==> src/rtl/srl_nxm_dly_if.sv <==
// Bus bundle for the programmable SRL delay line: control/data towards the core,
// delayed word plus fill status back to the controller.
interface srl_nxm_dly_if #(
    parameter int Width    = 8,
    parameter int MaxDepth = 16
);
    localparam int AW = $clog2(MaxDepth);
    localparam int CW = $clog2(MaxDepth + 1);

    logic             ce;
    logic             clr;
    logic [AW-1:0]    dly;
    logic [Width-1:0] d;
    logic [Width-1:0] q;
    logic             valid;
    logic [CW-1:0]    fill;
    logic             sat;

    modport master (
        output ce, clr, dly, d,
        input  q, valid, fill, sat
    );

    modport slave (
        input  ce, clr, dly, d,
        output q, valid, fill, sat
    );
endinterface

==> src/rtl/srl_nxm_dly.sv <==
// Runtime-programmable delay line: delays a word by dly+1 enabled cycles using
// reset-free shift storage, and qualifies the tap with a saturating fill count.
module srl_nxm_dly #(
    parameter int Width    = 8,
    parameter int MaxDepth = 16,
    parameter int OutReg   = 0
) (
    input  logic         clk,
    input  logic         rst_n,
    srl_nxm_dly_if.slave bus
);
    localparam int AW = $clog2(MaxDepth);
    localparam int CW = $clog2(MaxDepth + 1);

    logic [Width-1:0] sr [MaxDepth];
    logic [AW-1:0]    tapIdx;
    logic [CW-1:0]    fillCnt;
    logic [Width-1:0] rawTap;
    logic             validComb;
    logic [Width-1:0] qComb;

    // Storage carries no reset so the tools can map it onto SRL primitives.
    always_ff @(posedge clk) begin
        if (bus.ce) begin
            sr[0] <= bus.d;
            for (int k = 1; k < MaxDepth; k++) begin
                sr[k] <= sr[k-1];
            end
        end
    end

    always_comb begin
        tapIdx = bus.dly;
        if (int'(bus.dly) > MaxDepth - 1) begin
            tapIdx = AW'(MaxDepth - 1);
        end
    end

    // A flush wins over the enable, so a word shifted in alongside clr is never counted.
    always_ff @(posedge clk or negedge rst_n) begin
        if (!rst_n) begin
            fillCnt <= '0;
        end else if (bus.clr) begin
            fillCnt <= '0;
        end else if (bus.ce && (fillCnt != CW'(MaxDepth))) begin
            fillCnt <= fillCnt + CW'(1);
        end
    end

    assign rawTap    = sr[tapIdx];
    assign validComb = (fillCnt > CW'(tapIdx));
    assign qComb     = validComb ? rawTap : '0;

    assign bus.fill = fillCnt;
    assign bus.sat  = (fillCnt == CW'(MaxDepth));

    generate
        if (OutReg != 0) begin : gOutReg
            logic [Width-1:0] qReg;
            logic             validReg;

            // Output stage samples every clock, independent of ce, so dly changes still propagate.
            always_ff @(posedge clk or negedge rst_n) begin
                if (!rst_n) begin
                    qReg     <= '0;
                    validReg <= 1'b0;
                end else begin
                    qReg     <= qComb;
                    validReg <= validComb;
                end
            end

            assign bus.q     = qReg;
            assign bus.valid = validReg;
        end else begin : gOutComb
            assign bus.q     = qComb;
            assign bus.valid = validComb;
        end
    endgenerate
endmodule

==> src/flat_wrapper.sv <==
// flat-port wrapper written by rule: the top's interface ports become plain ports
module srl_nxm_dly_flat 
#(
    parameter int Width    = 8,
    parameter int MaxDepth = 16,
    parameter int OutReg   = 0
)
  (clk, rst_n, bus_ce, bus_clr, bus_dly, bus_d, bus_q, bus_valid, bus_fill, bus_sat);
  srl_nxm_dly_if #(.Width(Width), .MaxDepth(MaxDepth)) bus_i ();
  input  logic clk;
  input  logic rst_n;
  input wire logic [$bits(bus_i.ce)-1:0] bus_ce;
  input wire logic [$bits(bus_i.clr)-1:0] bus_clr;
  input wire logic [$bits(bus_i.dly)-1:0] bus_dly;
  input wire logic [$bits(bus_i.d)-1:0] bus_d;
  output wire logic [$bits(bus_i.q)-1:0] bus_q;
  output wire logic [$bits(bus_i.valid)-1:0] bus_valid;
  output wire logic [$bits(bus_i.fill)-1:0] bus_fill;
  output wire logic [$bits(bus_i.sat)-1:0] bus_sat;
  assign bus_i.ce = bus_ce;
  assign bus_i.clr = bus_clr;
  assign bus_i.dly = bus_dly;
  assign bus_i.d = bus_d;
  assign bus_q = bus_i.q;
  assign bus_valid = bus_i.valid;
  assign bus_fill = bus_i.fill;
  assign bus_sat = bus_i.sat;
  srl_nxm_dly #(.Width(Width), .MaxDepth(MaxDepth), .OutReg(OutReg)) u_core (.clk(clk), .rst_n(rst_n), .bus(bus_i));
endmodule
==> config.mk <==
export PLATFORM = asap7
export DESIGN_NAME = srl_nxm_dly_flat
export DESIGN_NICKNAME = d
export VERILOG_FILES = /design/src/rtl/srl_nxm_dly_if.sv /design/src/rtl/srl_nxm_dly.sv /design/src/flat_wrapper.sv
export SDC_FILE = /design/constraint.sdc
export NUM_CORES = 1
export LEC_CHECK = 0
export ABC_AREA = 0
export BUFFER_PORTS_ARGS = -buffer_cell BUFx3_ASAP7_75t_R
export CORE_MARGIN = 1
export CORE_UTILIZATION = 55
export CORNER = WC
export CTS_BUF_LIST = BUFx16f_ASAP7_75t_R
export CTS_CLUSTER_DIAMETER = 40
export CTS_CLUSTER_SIZE = 8
export DETAILED_ROUTE_END_ITERATION = 8
export PLACE_DENSITY = 0.77
export SYNTH_ARGS = -nofsm -noshare
export SYNTH_HDL_FRONTEND = slang
export SYNTH_SLANG_ARGS = --single-unit
==> constraint.sdc <==
# times in ps, capacitances in fF
create_clock -name clk -period 370 [get_ports clk]
set_input_delay 55.5 -clock clk [delete_from_list [all_inputs] [get_ports clk]]
set_output_delay 55.5 -clock clk [all_outputs]
set_load 2 [all_outputs]
# Yosys cells after proc, flatten, opt, wreduce, memory -nomap -nowiden
# Memory sizes are Yosys's and may differ from the RTL's.
# Cells that the tools add are included.
# word_totals
memories,1
wordCells,13
regBits,5
out_inout_bits,15
mem_bits_rw,128
in_bits,16
# mem_list
name,depth,word_bits,rd,rd_clocked_by_memory_dff,write_ports,line,rtl
u_core.sr,16,8,16,0,16,srl_nxm_dly.sv:15,logic [Width-1:0] sr [MaxDepth];
# op_classes
n_lt_le_gt_ge,1
n_eq_ne,2
n_reduce_logical,2
addsub,1
n_mux,5
# ops
operator,count
$mux W5,2
$mux W8,1
$add A5 B1 Y5 const B,1
$eq A5 B5 Y1 const B,1
$gt A5 B4 Y1,1
$ne A5 B5 Y1 const B,1
$mux W1,2
$reduce_bool A2 Y1,1
$logic_and A1 B1 Y1,1

# Depth between registers and ports, before layout
# Gate-level depths: netlist of run 1.
# depth
ltp_word,4
mapped_depth,6

# Worst setup path after synthesis of run 1
# No wires, ideal clock.
# synth_path
path_type,reg-to-output
start,register u_core.fillCnt[0] (netlist: u_core.bus.fill[0])
end,output bus_q[1]
stages_incl_launch_ff,7
arrival_ps,327.4
path_buffers,1
required_time_ps,314.5
slack_ps,-12.9
cell_sequence,DFFASRHQNx1 -> OR2x2 -> MAJx2 -> OAI21x1 -> AO221x1 -> BUFx3 -> AND3x2
# synth_via
elab_chain_cells,2
# synth_rtl
element,line,rtl
from (decl),srl_nxm_dly.sv:17,logic [CW-1:0] fillCnt;
from (signal assigned),srl_nxm_dly.sv:46,fillCnt <= fillCnt + CW'(1);
$gt A5 B4 Y1,srl_nxm_dly.sv:51,assign validComb = (fillCnt > CW'(tapIdx));
via bus_valid,flat_wrapper.sv:17,output wire logic [$bits(bus_i.valid)-1:0] bus_valid;
$mux W8,srl_nxm_dly.sv:52,assign qComb = validComb ? rawTap : '0;
to (decl),flat_wrapper.sv:16,output wire logic [$bits(bus_i.q)-1:0] bus_q;
# The timed path passes the listed nets, and every way through them passes these cells.

# Final worst setup path of run 1
# layout_path
start,register u_core.fillCnt[0] (netlist: u_core.bus.fill[0])
end,output bus_q[1]
# layout_via
elab_chain_cells,2
# layout_rtl
element,line
$gt A5 B4 Y1,srl_nxm_dly.sv:51
$mux W8,srl_nxm_dly.sv:52
# No other way between the ends.

==> results.sh, run 1 <==
export IMPL_fin_ws_ps=-112
export IMPL_cap_violations=0
export IMPL_yosysSeqAreaShare_pct=44.0
export IMPL_grt_pass1_wl_um=2690
export IMPL_routedWlPerCell_um=1.83
export IMPL_synth_async_sr_flop_share_pct=3.76
export IMPL_cp_slowest_cell="DFFASRHQNx1"
export IMPL_wl_um=1630
export IMPL_grt_pass1_vias=5665
export IMPL_critPathArrivalTime_ps=426
export IMPL_tightest_slew_ps=228
export IMPL_yosysTopAreaCell="DFFHQNx1"
export IMPL_ys_warn_count=1
export IMPL_drt_initial_drc_count=104
export IMPL_syn_area_um2=89.2
export IMPL_synthTopCellsByArea="DFFHQNx1 42%, NAND2x1 18%, OA21x2 14%, OA211x2 8.4%, INVx1 3.6%"
export IMPL_die_x_um=14.7
export IMPL_relSlewSlack_pct=28.7
export IMPL_clock_path_buffers=2
export IMPL_critical_path_class="flip-flop to primary output"
export IMPL_slowest_delay_ps=90
export IMPL_crit_top_cell="BUFx6f"
export IMPL_m2_length_um=663
export IMPL_hold_slack_ps=9.52
export IMPL_period_minus_slack_ps=482
export IMPL_grt_total_usage_pct=9.72
export IMPL_finalHoldViolCount=0
export IMPL_area_delta_synth_final_pct=19.6
export IMPL_reg2regPathDepth=5
export IMPL_synth_cell_types=27
export IMPL_dp_hpwl_um=1060
export IMPL_r2r_start="u_core.bus.fill[0]"
export IMPL_post_synth_top_count_cell="NAND2x1"
export IMPL_setup_viol=11
export IMPL_crit_end="bus_q[1]"
export IMPL_antenna_diode_count=0
export IMPL_powerDensity_nw_per_um2=10300
export IMPL_start_util_pct=56.6
export IMPL_cts_buffers=17
export IMPL_p_leak_nw=1360
export IMPL_netlist_instances=689
export IMPL_synth_top_cell_area_share_pct=41.9
export IMPL_drive_gt1_share_pct=45.8
export IMPL_drc=0
export IMPL_viasPerCell=6.82
export IMPL_critPathLaunchType="flip-flop"
export IMPL_cts_tree="built"
export IMPL_end_kind="primary output"
export IMPL_dr_pass1_iters=4
export IMPL_rsz0062_at_grt="yes"
export IMPL_core_rowCount=46
export IMPL_path_buf_inv=2
export IMPL_cts_max_level=4
export IMPL_coreArea_um2=158
export IMPL_synth_ff_type="DFFHQNx1"
export IMPL_synth_avg_cell_area_um2=0.129
export IMPL_peakVddDrop_v=0.00432
export IMPL_path_delay_family="flip-flops"
export IMPL_holdCritPathClass="input pin to async pin"
export IMPL_cts_sinks=133
export IMPL_path_clk_slew_ps=17
export IMPL_vias=6063
export IMPL_overflow=0
export IMPL_outcome="complete, but fails checks"
export IMPL_cp_cell_sequence="OR2x2, MAJx2, OAI21x1, AO221x1, BUFx6f, AND3x4, BUFx6f"
export IMPL_portBuffers=30
export IMPL_ios=31
export IMPL_synth_common_cells="184 x NAND2x1, 128 x DFFHQNx1, 120 x OA21x2"
export IMPL_cp_startpoint="u_core.bus.fill[0]"
export IMPL_violations="negative setup slack"
export IMPL_wl_m3_um=822
export IMPL_fillers=776
export IMPL_final_nets=800
export IMPL_globalplace_congestion=0.534
export IMPL_cts_root_buf="BUFx16f"
export IMPL_clock_skew_ps=8.05
export IMPL_die_height_um=14.7
export IMPL_final_cells=889
export IMPL_r2r_end="u_core.bus.fill[4]"
export IMPL_m4_length_um=125
export IMPL_path_depth=7
export IMPL_dp_cells=853
export IMPL_yosys_register_bits=133
export IMPL_grt_max_degree=68
export IMPL_insertion_delay_ps=82
export IMPL_fin_crit_sh_pct=130
export IMPL_cp_required_ps=315
export IMPL_timing_fmax_mhz=2080
export IMPL_r2r_slack_ps=20
export IMPL_ant_nets=0
export IMPL_slew_violations=0
export IMPL_critPathMaxFanout=7
export IMPL_dieArea_um2=217
-- through the flow --
stage / cell area, um^2 / setup slack [ps] / util [%] / power (W) / TNS [ps]
floorplan: 90.3 / -5.30 / - / 0.000602 / -42.4
global placement: 98.7 / -62.0 / 62.6 / 0.000645 / -483
detailed placement: 98.7 / -63.5 / 62.6 / 0.000648 / -481
CTS: 107 / -117 / 67.6 / 0.00110 / -1045
global route: 107 / -123 / 67.7 / 0.00113 / -1140
finish: 107 / -112 / 67.7 / 0.00110 / -1024
-- per-layer routing --
layer	part of all wire, %	global-route usage, %
M4	7.7	3.43
M5	0.98	1.78
M2	41	22.8
M7	0	0
M3	51	19.3
M6	0	0
-- cell type report --
cell class / count / area (um^2) / share of cell area [%]
tap: 92 / 2.68 / 2.52
timing repair buffer: 122 / 10.6 / 9.97
sequential: 133 / 39.2 / 36.8
multi-input combinational: 431 / 43.3 / 40.6
inverter: 74 / 3.31 / 3.10
clock buffer: 20 / 6.42 / 6.02
tie: 5 / 0.219 / 0.205
clock inverter: 12 / 0.860 / 0.807
-- report_power, final --
part | switching [W] | internal [W] | leakage, nW
clock | 0.000156 | 0.000297 | 154
sequential | 0.0000247 | 0.000412 | 430
combinational | 0.0000939 | 0.000112 | 772
-- sequential cells by signal, summed over array words and instances, names as in the netlist --
register         cells
u_core.bus.fill      5
u_core.sr          128
-- worst register-to-register path: stages (launching register included) --
cell and delay (ps):
DFFASRHQNx1 90, BUFx2 45, OR3x1 50, OR3x1 54, XNOR2x2 46, AND2x2 28
-- how the worst min path moves through the flow --
stage / from / endpoint / slack [ps]
4_1_cts: rst_n / u_core.bus.fill[0] / 6
6_report: rst_n / u_core.bus.fill[0] / 10
3_5_place_dp: rst_n / u_core.bus.fill[0] / 50
2_1_floorplan: rst_n / u_core.bus.fill[0] / 27
5_1_grt: rst_n / u_core.bus.fill[3] / 10
3_3_place_gp: rst_n / u_core.bus.fill[0] / 50
-- cells in the final DEF (no fill, tap or decap), types with 4 or more instances in the layout --
| master | count |
|---|---|
| AND3x4 | 8 |
| DFFHQNx1 | 128 |
| BUFx6f | 16 |
| NAND2x1 | 184 |
| BUFx2 | 77 |
| AND2x2 | 11 |
| BUFx3 | 24 |
| TIEHIx1 | 5 |
| DFFASRHQNx1 | 5 |
| INVx1 | 74 |
| OA21x2 | 120 |
| OR5x1 | 16 |
| INVx3 | 4 |
| BUFx5 | 5 |
| OA211x2 | 64 |
| BUFx16f | 20 |
| INVx2 | 4 |
| AO21x1 | 11 |
-- what timing repair did --
item                                    4_1_cts  5_1_grt
resized for setup                            12        1
setup buffers                                 1        1
endpoints found under the setup margin       10       10
endpoints found under the hold margin         5        0
pin swaps                                     2        2
hold buffers                                  2        0
-- cells by family (layout without fill, tap and decap cells) --
logic type	count (synthesis)	in the layout	share of synthesized area, %
xor gates and xnor gates	2	2	0.360
DFF	133	133	44.0
and+or+nand+nor	229	229	23.3
buffers and inverters	124	228	8.37
adders and majority gates	1	1	0.147
AOI/OAI and AO/OA	199	199	23.8
other	1	5	0.0490
(Power assumes the default switching activity.)
==> run 2, diff against run 1 <==
--- a/config.mk
+++ b/config.mk
@@ -10,7 +10,6 @@
 export CORE_MARGIN = 1
 export CORE_UTILIZATION = 55
 export CORNER = WC
-export CTS_BUF_LIST = BUFx16f_ASAP7_75t_R
 export CTS_CLUSTER_DIAMETER = 40
 export CTS_CLUSTER_SIZE = 8
 export DETAILED_ROUTE_END_ITERATION = 8
==> run 2 against run 1 <==
  * The run still ends with negative setup slack unresolved
  * Sequential share of layout area is essentially flat
  * Setup slack lost 43 ps
  * Sequential cell count is the same
  * Sequential power is essentially flat
  * Final cell count grew 1.7%
  * Via count grew 1.7%
  * Combinational power is essentially flat
  * Design area is essentially flat
  * Count of clock-buffer cells in the layout grew 6
  * Global-route usage shrank 0.11 points
  * Non-clock buffer count grew 15
  * Largest cell class unchanged
  * Largest power group is now registers
==> results.sh, run 2 (synthesis gave the netlist of run 1 again) <==
export IMPL_outcome="complete, but fails checks"
export IMPL_violations="negative setup slack"
export IMPL_critical_path_class="flip-flop to primary output"
export IMPL_grt_total_usage_pct=9.61
export IMPL_crit_top_cell="BUFx6f"
export IMPL_cp_slowest_cell="DFFASRHQNx1"
export IMPL_viasPerCell=6.82
export IMPL_dr_pass1_iters=3
export IMPL_cts_sinks=133
export IMPL_holdCritPathClass="input pin to flip-flop"
export IMPL_insertion_delay_ps=123
export IMPL_slew_violations=0
export IMPL_fin_ws_ps=-155
export IMPL_core_rowCount=46
export IMPL_coreArea_um2=158
export IMPL_timing_fmax_mhz=1910
export IMPL_grt_max_degree=68
export IMPL_peakVddDrop_v=0.00349
export IMPL_overflow=0
export IMPL_power_total_w=0.00103
export IMPL_r2r_slack_ps=-7
export IMPL_largest_register_ffs=128
export IMPL_r2r_start="u_core.bus.fill[1]"
export IMPL_finalHoldViolCount=0
export IMPL_critPathLaunchType="flip-flop"
export IMPL_critPathArrivalTime_ps=469
export IMPL_routedWlPerCell_um=1.79
export IMPL_grt_pass1_vias=5778
export IMPL_clock_skew_ps=8.31
export IMPL_portBuffers=30
export IMPL_die_height_um=14.7
export IMPL_start_util_pct=56.6
export IMPL_slowest_delay_ps=93
export IMPL_area_delta_synth_final_pct=19.5
export IMPL_tightest_slew_ps=214
export IMPL_drive_gt1_share_pct=47.2
export IMPL_cts_buffers=17
export IMPL_wl_um=1620
export IMPL_cap_violations=0
export IMPL_end_kind="primary output"
export IMPL_cts_max_level=4
export IMPL_cts_tree="built"
export IMPL_cp_startpoint="u_core.bus.fill[0]"
export IMPL_dp_hpwl_um=1060
export IMPL_reg2regPathDepth=6
export IMPL_final_common_cell="NAND2x1"
export IMPL_r2r_end="u_core.bus.fill[4]"
export IMPL_die_x_um=14.7
export IMPL_dieArea_um2=217
export IMPL_ant_nets=0
export IMPL_tns_ps=-1517
export IMPL_critPathMaxFanout=7
export IMPL_fin_crit_sh_pct=142
export IMPL_ios=31
export IMPL_globalplace_congestion=0.534
export IMPL_grt_pass1_wl_um=2680
export IMPL_drt_initial_drc_count=97
export IMPL_mostFrequentLayoutCells="184 x NAND2x1, 128 x DFFHQNx1, 120 x OA21x2, 94 x BUFx2, 71 x INVx1"
export IMPL_cp_required_ps=315
export IMPL_powerDensity_nw_per_um2=9710
export IMPL_period_minus_slack_ps=525
export IMPL_final_nets=815
export IMPL_drc=0
export IMPL_setup_viol=14
export IMPL_crit_end="bus_q[1]"
export IMPL_relSlewSlack_pct=33.1
export IMPL_max_flop_register="u_core.sr"
export IMPL_antenna_diode_count=0
export IMPL_path_clk_slew_ps=24
export IMPL_cp_cell_sequence="OR2x2, MAJx2, OAI21x1, AO221x1, BUFx6f, AND3x4, BUFx6f"
export IMPL_vias=6168
export IMPL_p_leak_nw=1340
export IMPL_cts_root_buf="BUFx4"
export IMPL_clock_path_buffers=2
export IMPL_rsz0062_at_grt="yes"
-- run 2: cell types whose count changed in the layout (fill, tap and decap cells not counted), sizes merged --
cell	change
BUF	+21
INV	-6
-- run 2: cell type report --
type / instances / area [um^2]
Tie cell: 5 / 0.219
Timing Repair Buffer: 137 / 11.7
Inverter: 74 / 3.32
Sequential cell: 133 / 39.2
Multi-Input combinational cell: 431 / 43.3
Clock inverter: 6 / 0.539
Tap cell: 92 / 2.68
Fill cell: 772 / 51.1
Clock buffer: 26 / 5.55
-- run 2: worst max-delay path: cells and delay by family, from the launching register on --
kind                       cells  cell delay [ps]
AOI/OAI and AO/OA              2               59
DFF                            1               92
and+or+nand+nor                2               85
adders and majority gates      1               43
buffers and inverters          2               64
-- run 2: worst min path at each step --
stage               cells past startpoint      from                 end  slack, ps
floorplan                               0     rst_n  u_core.bus.fill[0]         27
global placement                        1     rst_n  u_core.bus.fill[0]         50
detailed placement                      1     rst_n  u_core.bus.fill[0]         50
CTS                                     4  bus_d[1]     u_core.sr[0][1]          9
global route                            4  bus_d[1]     u_core.sr[0][1]          5
finish                                  4  bus_d[1]     u_core.sr[0][1]         11
-- run 2: per-layer routing --
| metal | share of wire, % | wire length, um | global-route usage (%) |
|---|---|---|---|
| M2 | 41 | 667 | 22.1 |
| M7 | 0 | 0 | 0 |
| M6 | 0 | 0 | 0 |
| M5 | 1.4 | 23 | 2.20 |
| M3 | 50 | 807 | 19.2 |
| M4 | 7.5 | 122 | 3.35 |
-- run 2: report_power, final --
part           total, W  internal [W]  leakage [nW]  switching, W
Sequential     0.000435      0.000410           430     0.0000246
Clock          0.000391      0.000253           125      0.000137
Combinational  0.000209      0.000113           787     0.0000944
-- run 2: repair_timing --
action	4_1_cts	5_1_grt
setup buffers	1	2
gates resized for setup	12	2
hold endpoints to repair	19	0
pin swaps	2	2
setup endpoints to repair	12	13
hold buffers	16	0
-- run 2: stage by stage --
| step | cell area, um^2 | hold WS (ps) | util (%) | setup slack [ps] | std cells |
|---|---|---|---|---|---|
| floorplan | 90.3 | 27.3 | - | -5.30 | 693 |
| global placement | 98.7 | 49.8 | 62.6 | -62.0 | 853 |
| detailed placement | 98.7 | 49.9 | 62.6 | -63.5 | 853 |
| CTS | 106 | 9.12 | 67.5 | -159 | 902 |
| global route | 107 | 5.39 | 67.6 | -171 | 904 |
| finish | 107 | 10.8 | 67.6 | -155 | 904 |
==> run 3, diff against run 2 <==
--- a/config.mk
+++ b/config.mk
@@ -6,7 +6,7 @@
 export NUM_CORES = 1
 export LEC_CHECK = 0
 export ABC_AREA = 0
-export BUFFER_PORTS_ARGS = -buffer_cell BUFx3_ASAP7_75t_R
+export BUFFER_PORTS_ARGS = -buffer_cell BUFx4_ASAP7_75t_R
 export CORE_MARGIN = 1
 export CORE_UTILIZATION = 55
 export CORNER = WC
==> run 3 against run 2 <==
  * The run still ends with negative setup slack unresolved
  * Clock skew shrank 0.059 ps
  * Design area increased by 2.8%
  * Sequential power about the same
  * Combinational power grew 7%
  * Largest cell class unchanged
  * Global-route usage is 0.32 points higher
  * Total power increased by 0.39%
  * Core utilization up 1.9 points
  * First-iteration DRC count is 67% higher
  * Maximum frequency decreased by 2.5%
  * Sequential share of layout area shrank 0.99 points
==> results.sh, run 3 (synthesis gave the netlist of run 1 again) <==
export IMPL_drc=0
export IMPL_fin_ws_ps=-168
export IMPL_vias=6368
export IMPL_insertion_delay_ps=124
export IMPL_dp_hpwl_um=1080
export IMPL_critical_path_class="flip-flop to primary output"
export IMPL_dieArea_um2=217
export IMPL_die_x_um=14.7
export IMPL_r2r_slack_ps=-110
export IMPL_rsz0062_at_grt="yes"
export IMPL_cap_violations=0
export IMPL_ant_nets=0
export IMPL_period_minus_slack_ps=538
export IMPL_outcome="complete, but fails checks"
export IMPL_portBuffers=30
export IMPL_dr_pass1_iters=4
export IMPL_critPathMaxFanout=4
export IMPL_hold_depth=4
export IMPL_relSlewSlack_pct=44.3
export IMPL_final_common_cell="NAND2x1"
export IMPL_overflow=0
export IMPL_critPathArrivalTime_ps=483
export IMPL_drive_gt1_share_pct=49.4
export IMPL_dpl_cell_area_um2=101
export IMPL_fin_crit_sh_pct=145
export IMPL_globalplace_congestion=0.537
export IMPL_mostFrequentLayoutCells="184 x NAND2x1, 128 x DFFHQNx1, 122 x BUFx2, 120 x OA21x2, 71 x INVx1"
export IMPL_max_flop_register="u_core.sr"
export IMPL_final_cells=940
export IMPL_tightest_slew_ps=178
export IMPL_cts_tree="built"
export IMPL_setup_viol=18
export IMPL_largest_register_ffs=128
export IMPL_slew_violations=0
export IMPL_dp_cells=885
export IMPL_cts_buffers=17
export IMPL_grt_pass1_vias=5984
export IMPL_peakVddDrop_v=0.00351
export IMPL_violations="negative setup slack"
export IMPL_coreArea_um2=158
export IMPL_grt_pass1_wl_um=2730
export IMPL_core_rowCount=46
export IMPL_holdCritPathClass="input pin to flip-flop"
export IMPL_die_height_um=14.7
export IMPL_area_delta_synth_final_pct=22.8
export IMPL_routedWlPerCell_um=1.79
export IMPL_clock_skew_ps=8.25
export IMPL_fin_area_um2=109
export IMPL_grt_max_degree=55
export IMPL_start_util_pct=56.6
export IMPL_cts_root_buf="BUFx4"
export IMPL_grt_total_usage_pct=9.93
export IMPL_finalHoldViolCount=0
export IMPL_p_leak_nw=1400
export IMPL_cts_sinks=133
export IMPL_power_total_w=0.00104
export IMPL_viasPerCell=6.77
export IMPL_critPathLaunchType="flip-flop"
export IMPL_timing_fmax_mhz=1860
export IMPL_powerDensity_nw_per_um2=9480
export IMPL_clock_path_buffers=2
export IMPL_ios=31
export IMPL_final_nets=851
export IMPL_antenna_diode_count=0
export IMPL_cts_max_level=4
export IMPL_path_clk_slew_ps=22
export IMPL_end_kind="primary output"
export IMPL_wl_um=1680
export IMPL_drt_initial_drc_count=162
export IMPL_cp_required_ps=315
export IMPL_reg2regPathDepth=10
[run 3: path summary, 6_finish.rpt]
| path | from | to |
|---|---|---|
| min in group asynchronous | rst_n | u_core.bus.fill[2] |
| setup / recovery | u_core.bus.fill[0] | bus_sat |
| setup reg to reg | u_core.bus.fill[0] | u_core.bus.fill[4] |
| hold / removal | bus_ce | u_core.sr[6][7] |
| max in group asynchronous | rst_n | u_core.bus.fill[0] |
| hold reg to reg | u_core.sr[0][6] | u_core.sr[1][6] |
[run 3: layout make-up]
cell class	instances	area, um^2
inverters	74	3.32
repair buffers	173	14.9
clock buffers	25	5.31
fillers	756	48.1
multi-input cells	431	43.3
flip-flops and latches	133	39.2
well taps	92	2.68
clock inverters	7	0.598
tie cells	5	0.219
[run 3: layer usage]
layer	wire, um	up-vias	GRT usage (%)
M3	867	246	20.5
M2	662	3522	21.9
M7	0	-	0
M6	2	0	0
M5	23	3	2.36
M1	-	2570	-
M4	122	27	3.50
[run 3: power breakdown]
group	total, W	internal [W]	switching, W
logic	0.000224	0.000124	0.0000983
clock network	0.000380	0.000242	0.000138
registers	0.000434	0.000410	0.0000245
[run 3: per-stage QoR]
| step | utilization, % | setup TNS, ps | setup WS [ps] | hold slack [ps] |
|---|---|---|---|---|
| finish | 69.5 | -2102 | -168 | 14.2 |
| global route | 69.5 | -2346 | -181 | 6.72 |
| CTS | 69.1 | -2084 | -167 | 0.0552 |
| detailed placement | 64.3 | -674 | -86.4 | 58.2 |
| global placement | 64.3 | -658 | -83.5 | 57.7 |
| floorplan | - | -42.4 | -5.30 | 27.3 |
[run 3: worst max-delay path: stages (launching register included)]
cell and delay [ps]:
DFFASRHQNx1 93, BUFx2 38, BUFx3 25, BUFx3 25
BUFx3 25, BUFx3 25, BUFx2 36, AND5x1 46
BUFx4 45
[run 3: timing repair]
action                                 in CTS  in global routing
pin swaps                                   5                  7
hold buffers                               11                  4
setup endpoints to repair                  13                 19
setup buffers                               6                  2
endpoints found under the hold margin      20                  5
gates resized for setup                    21                  7
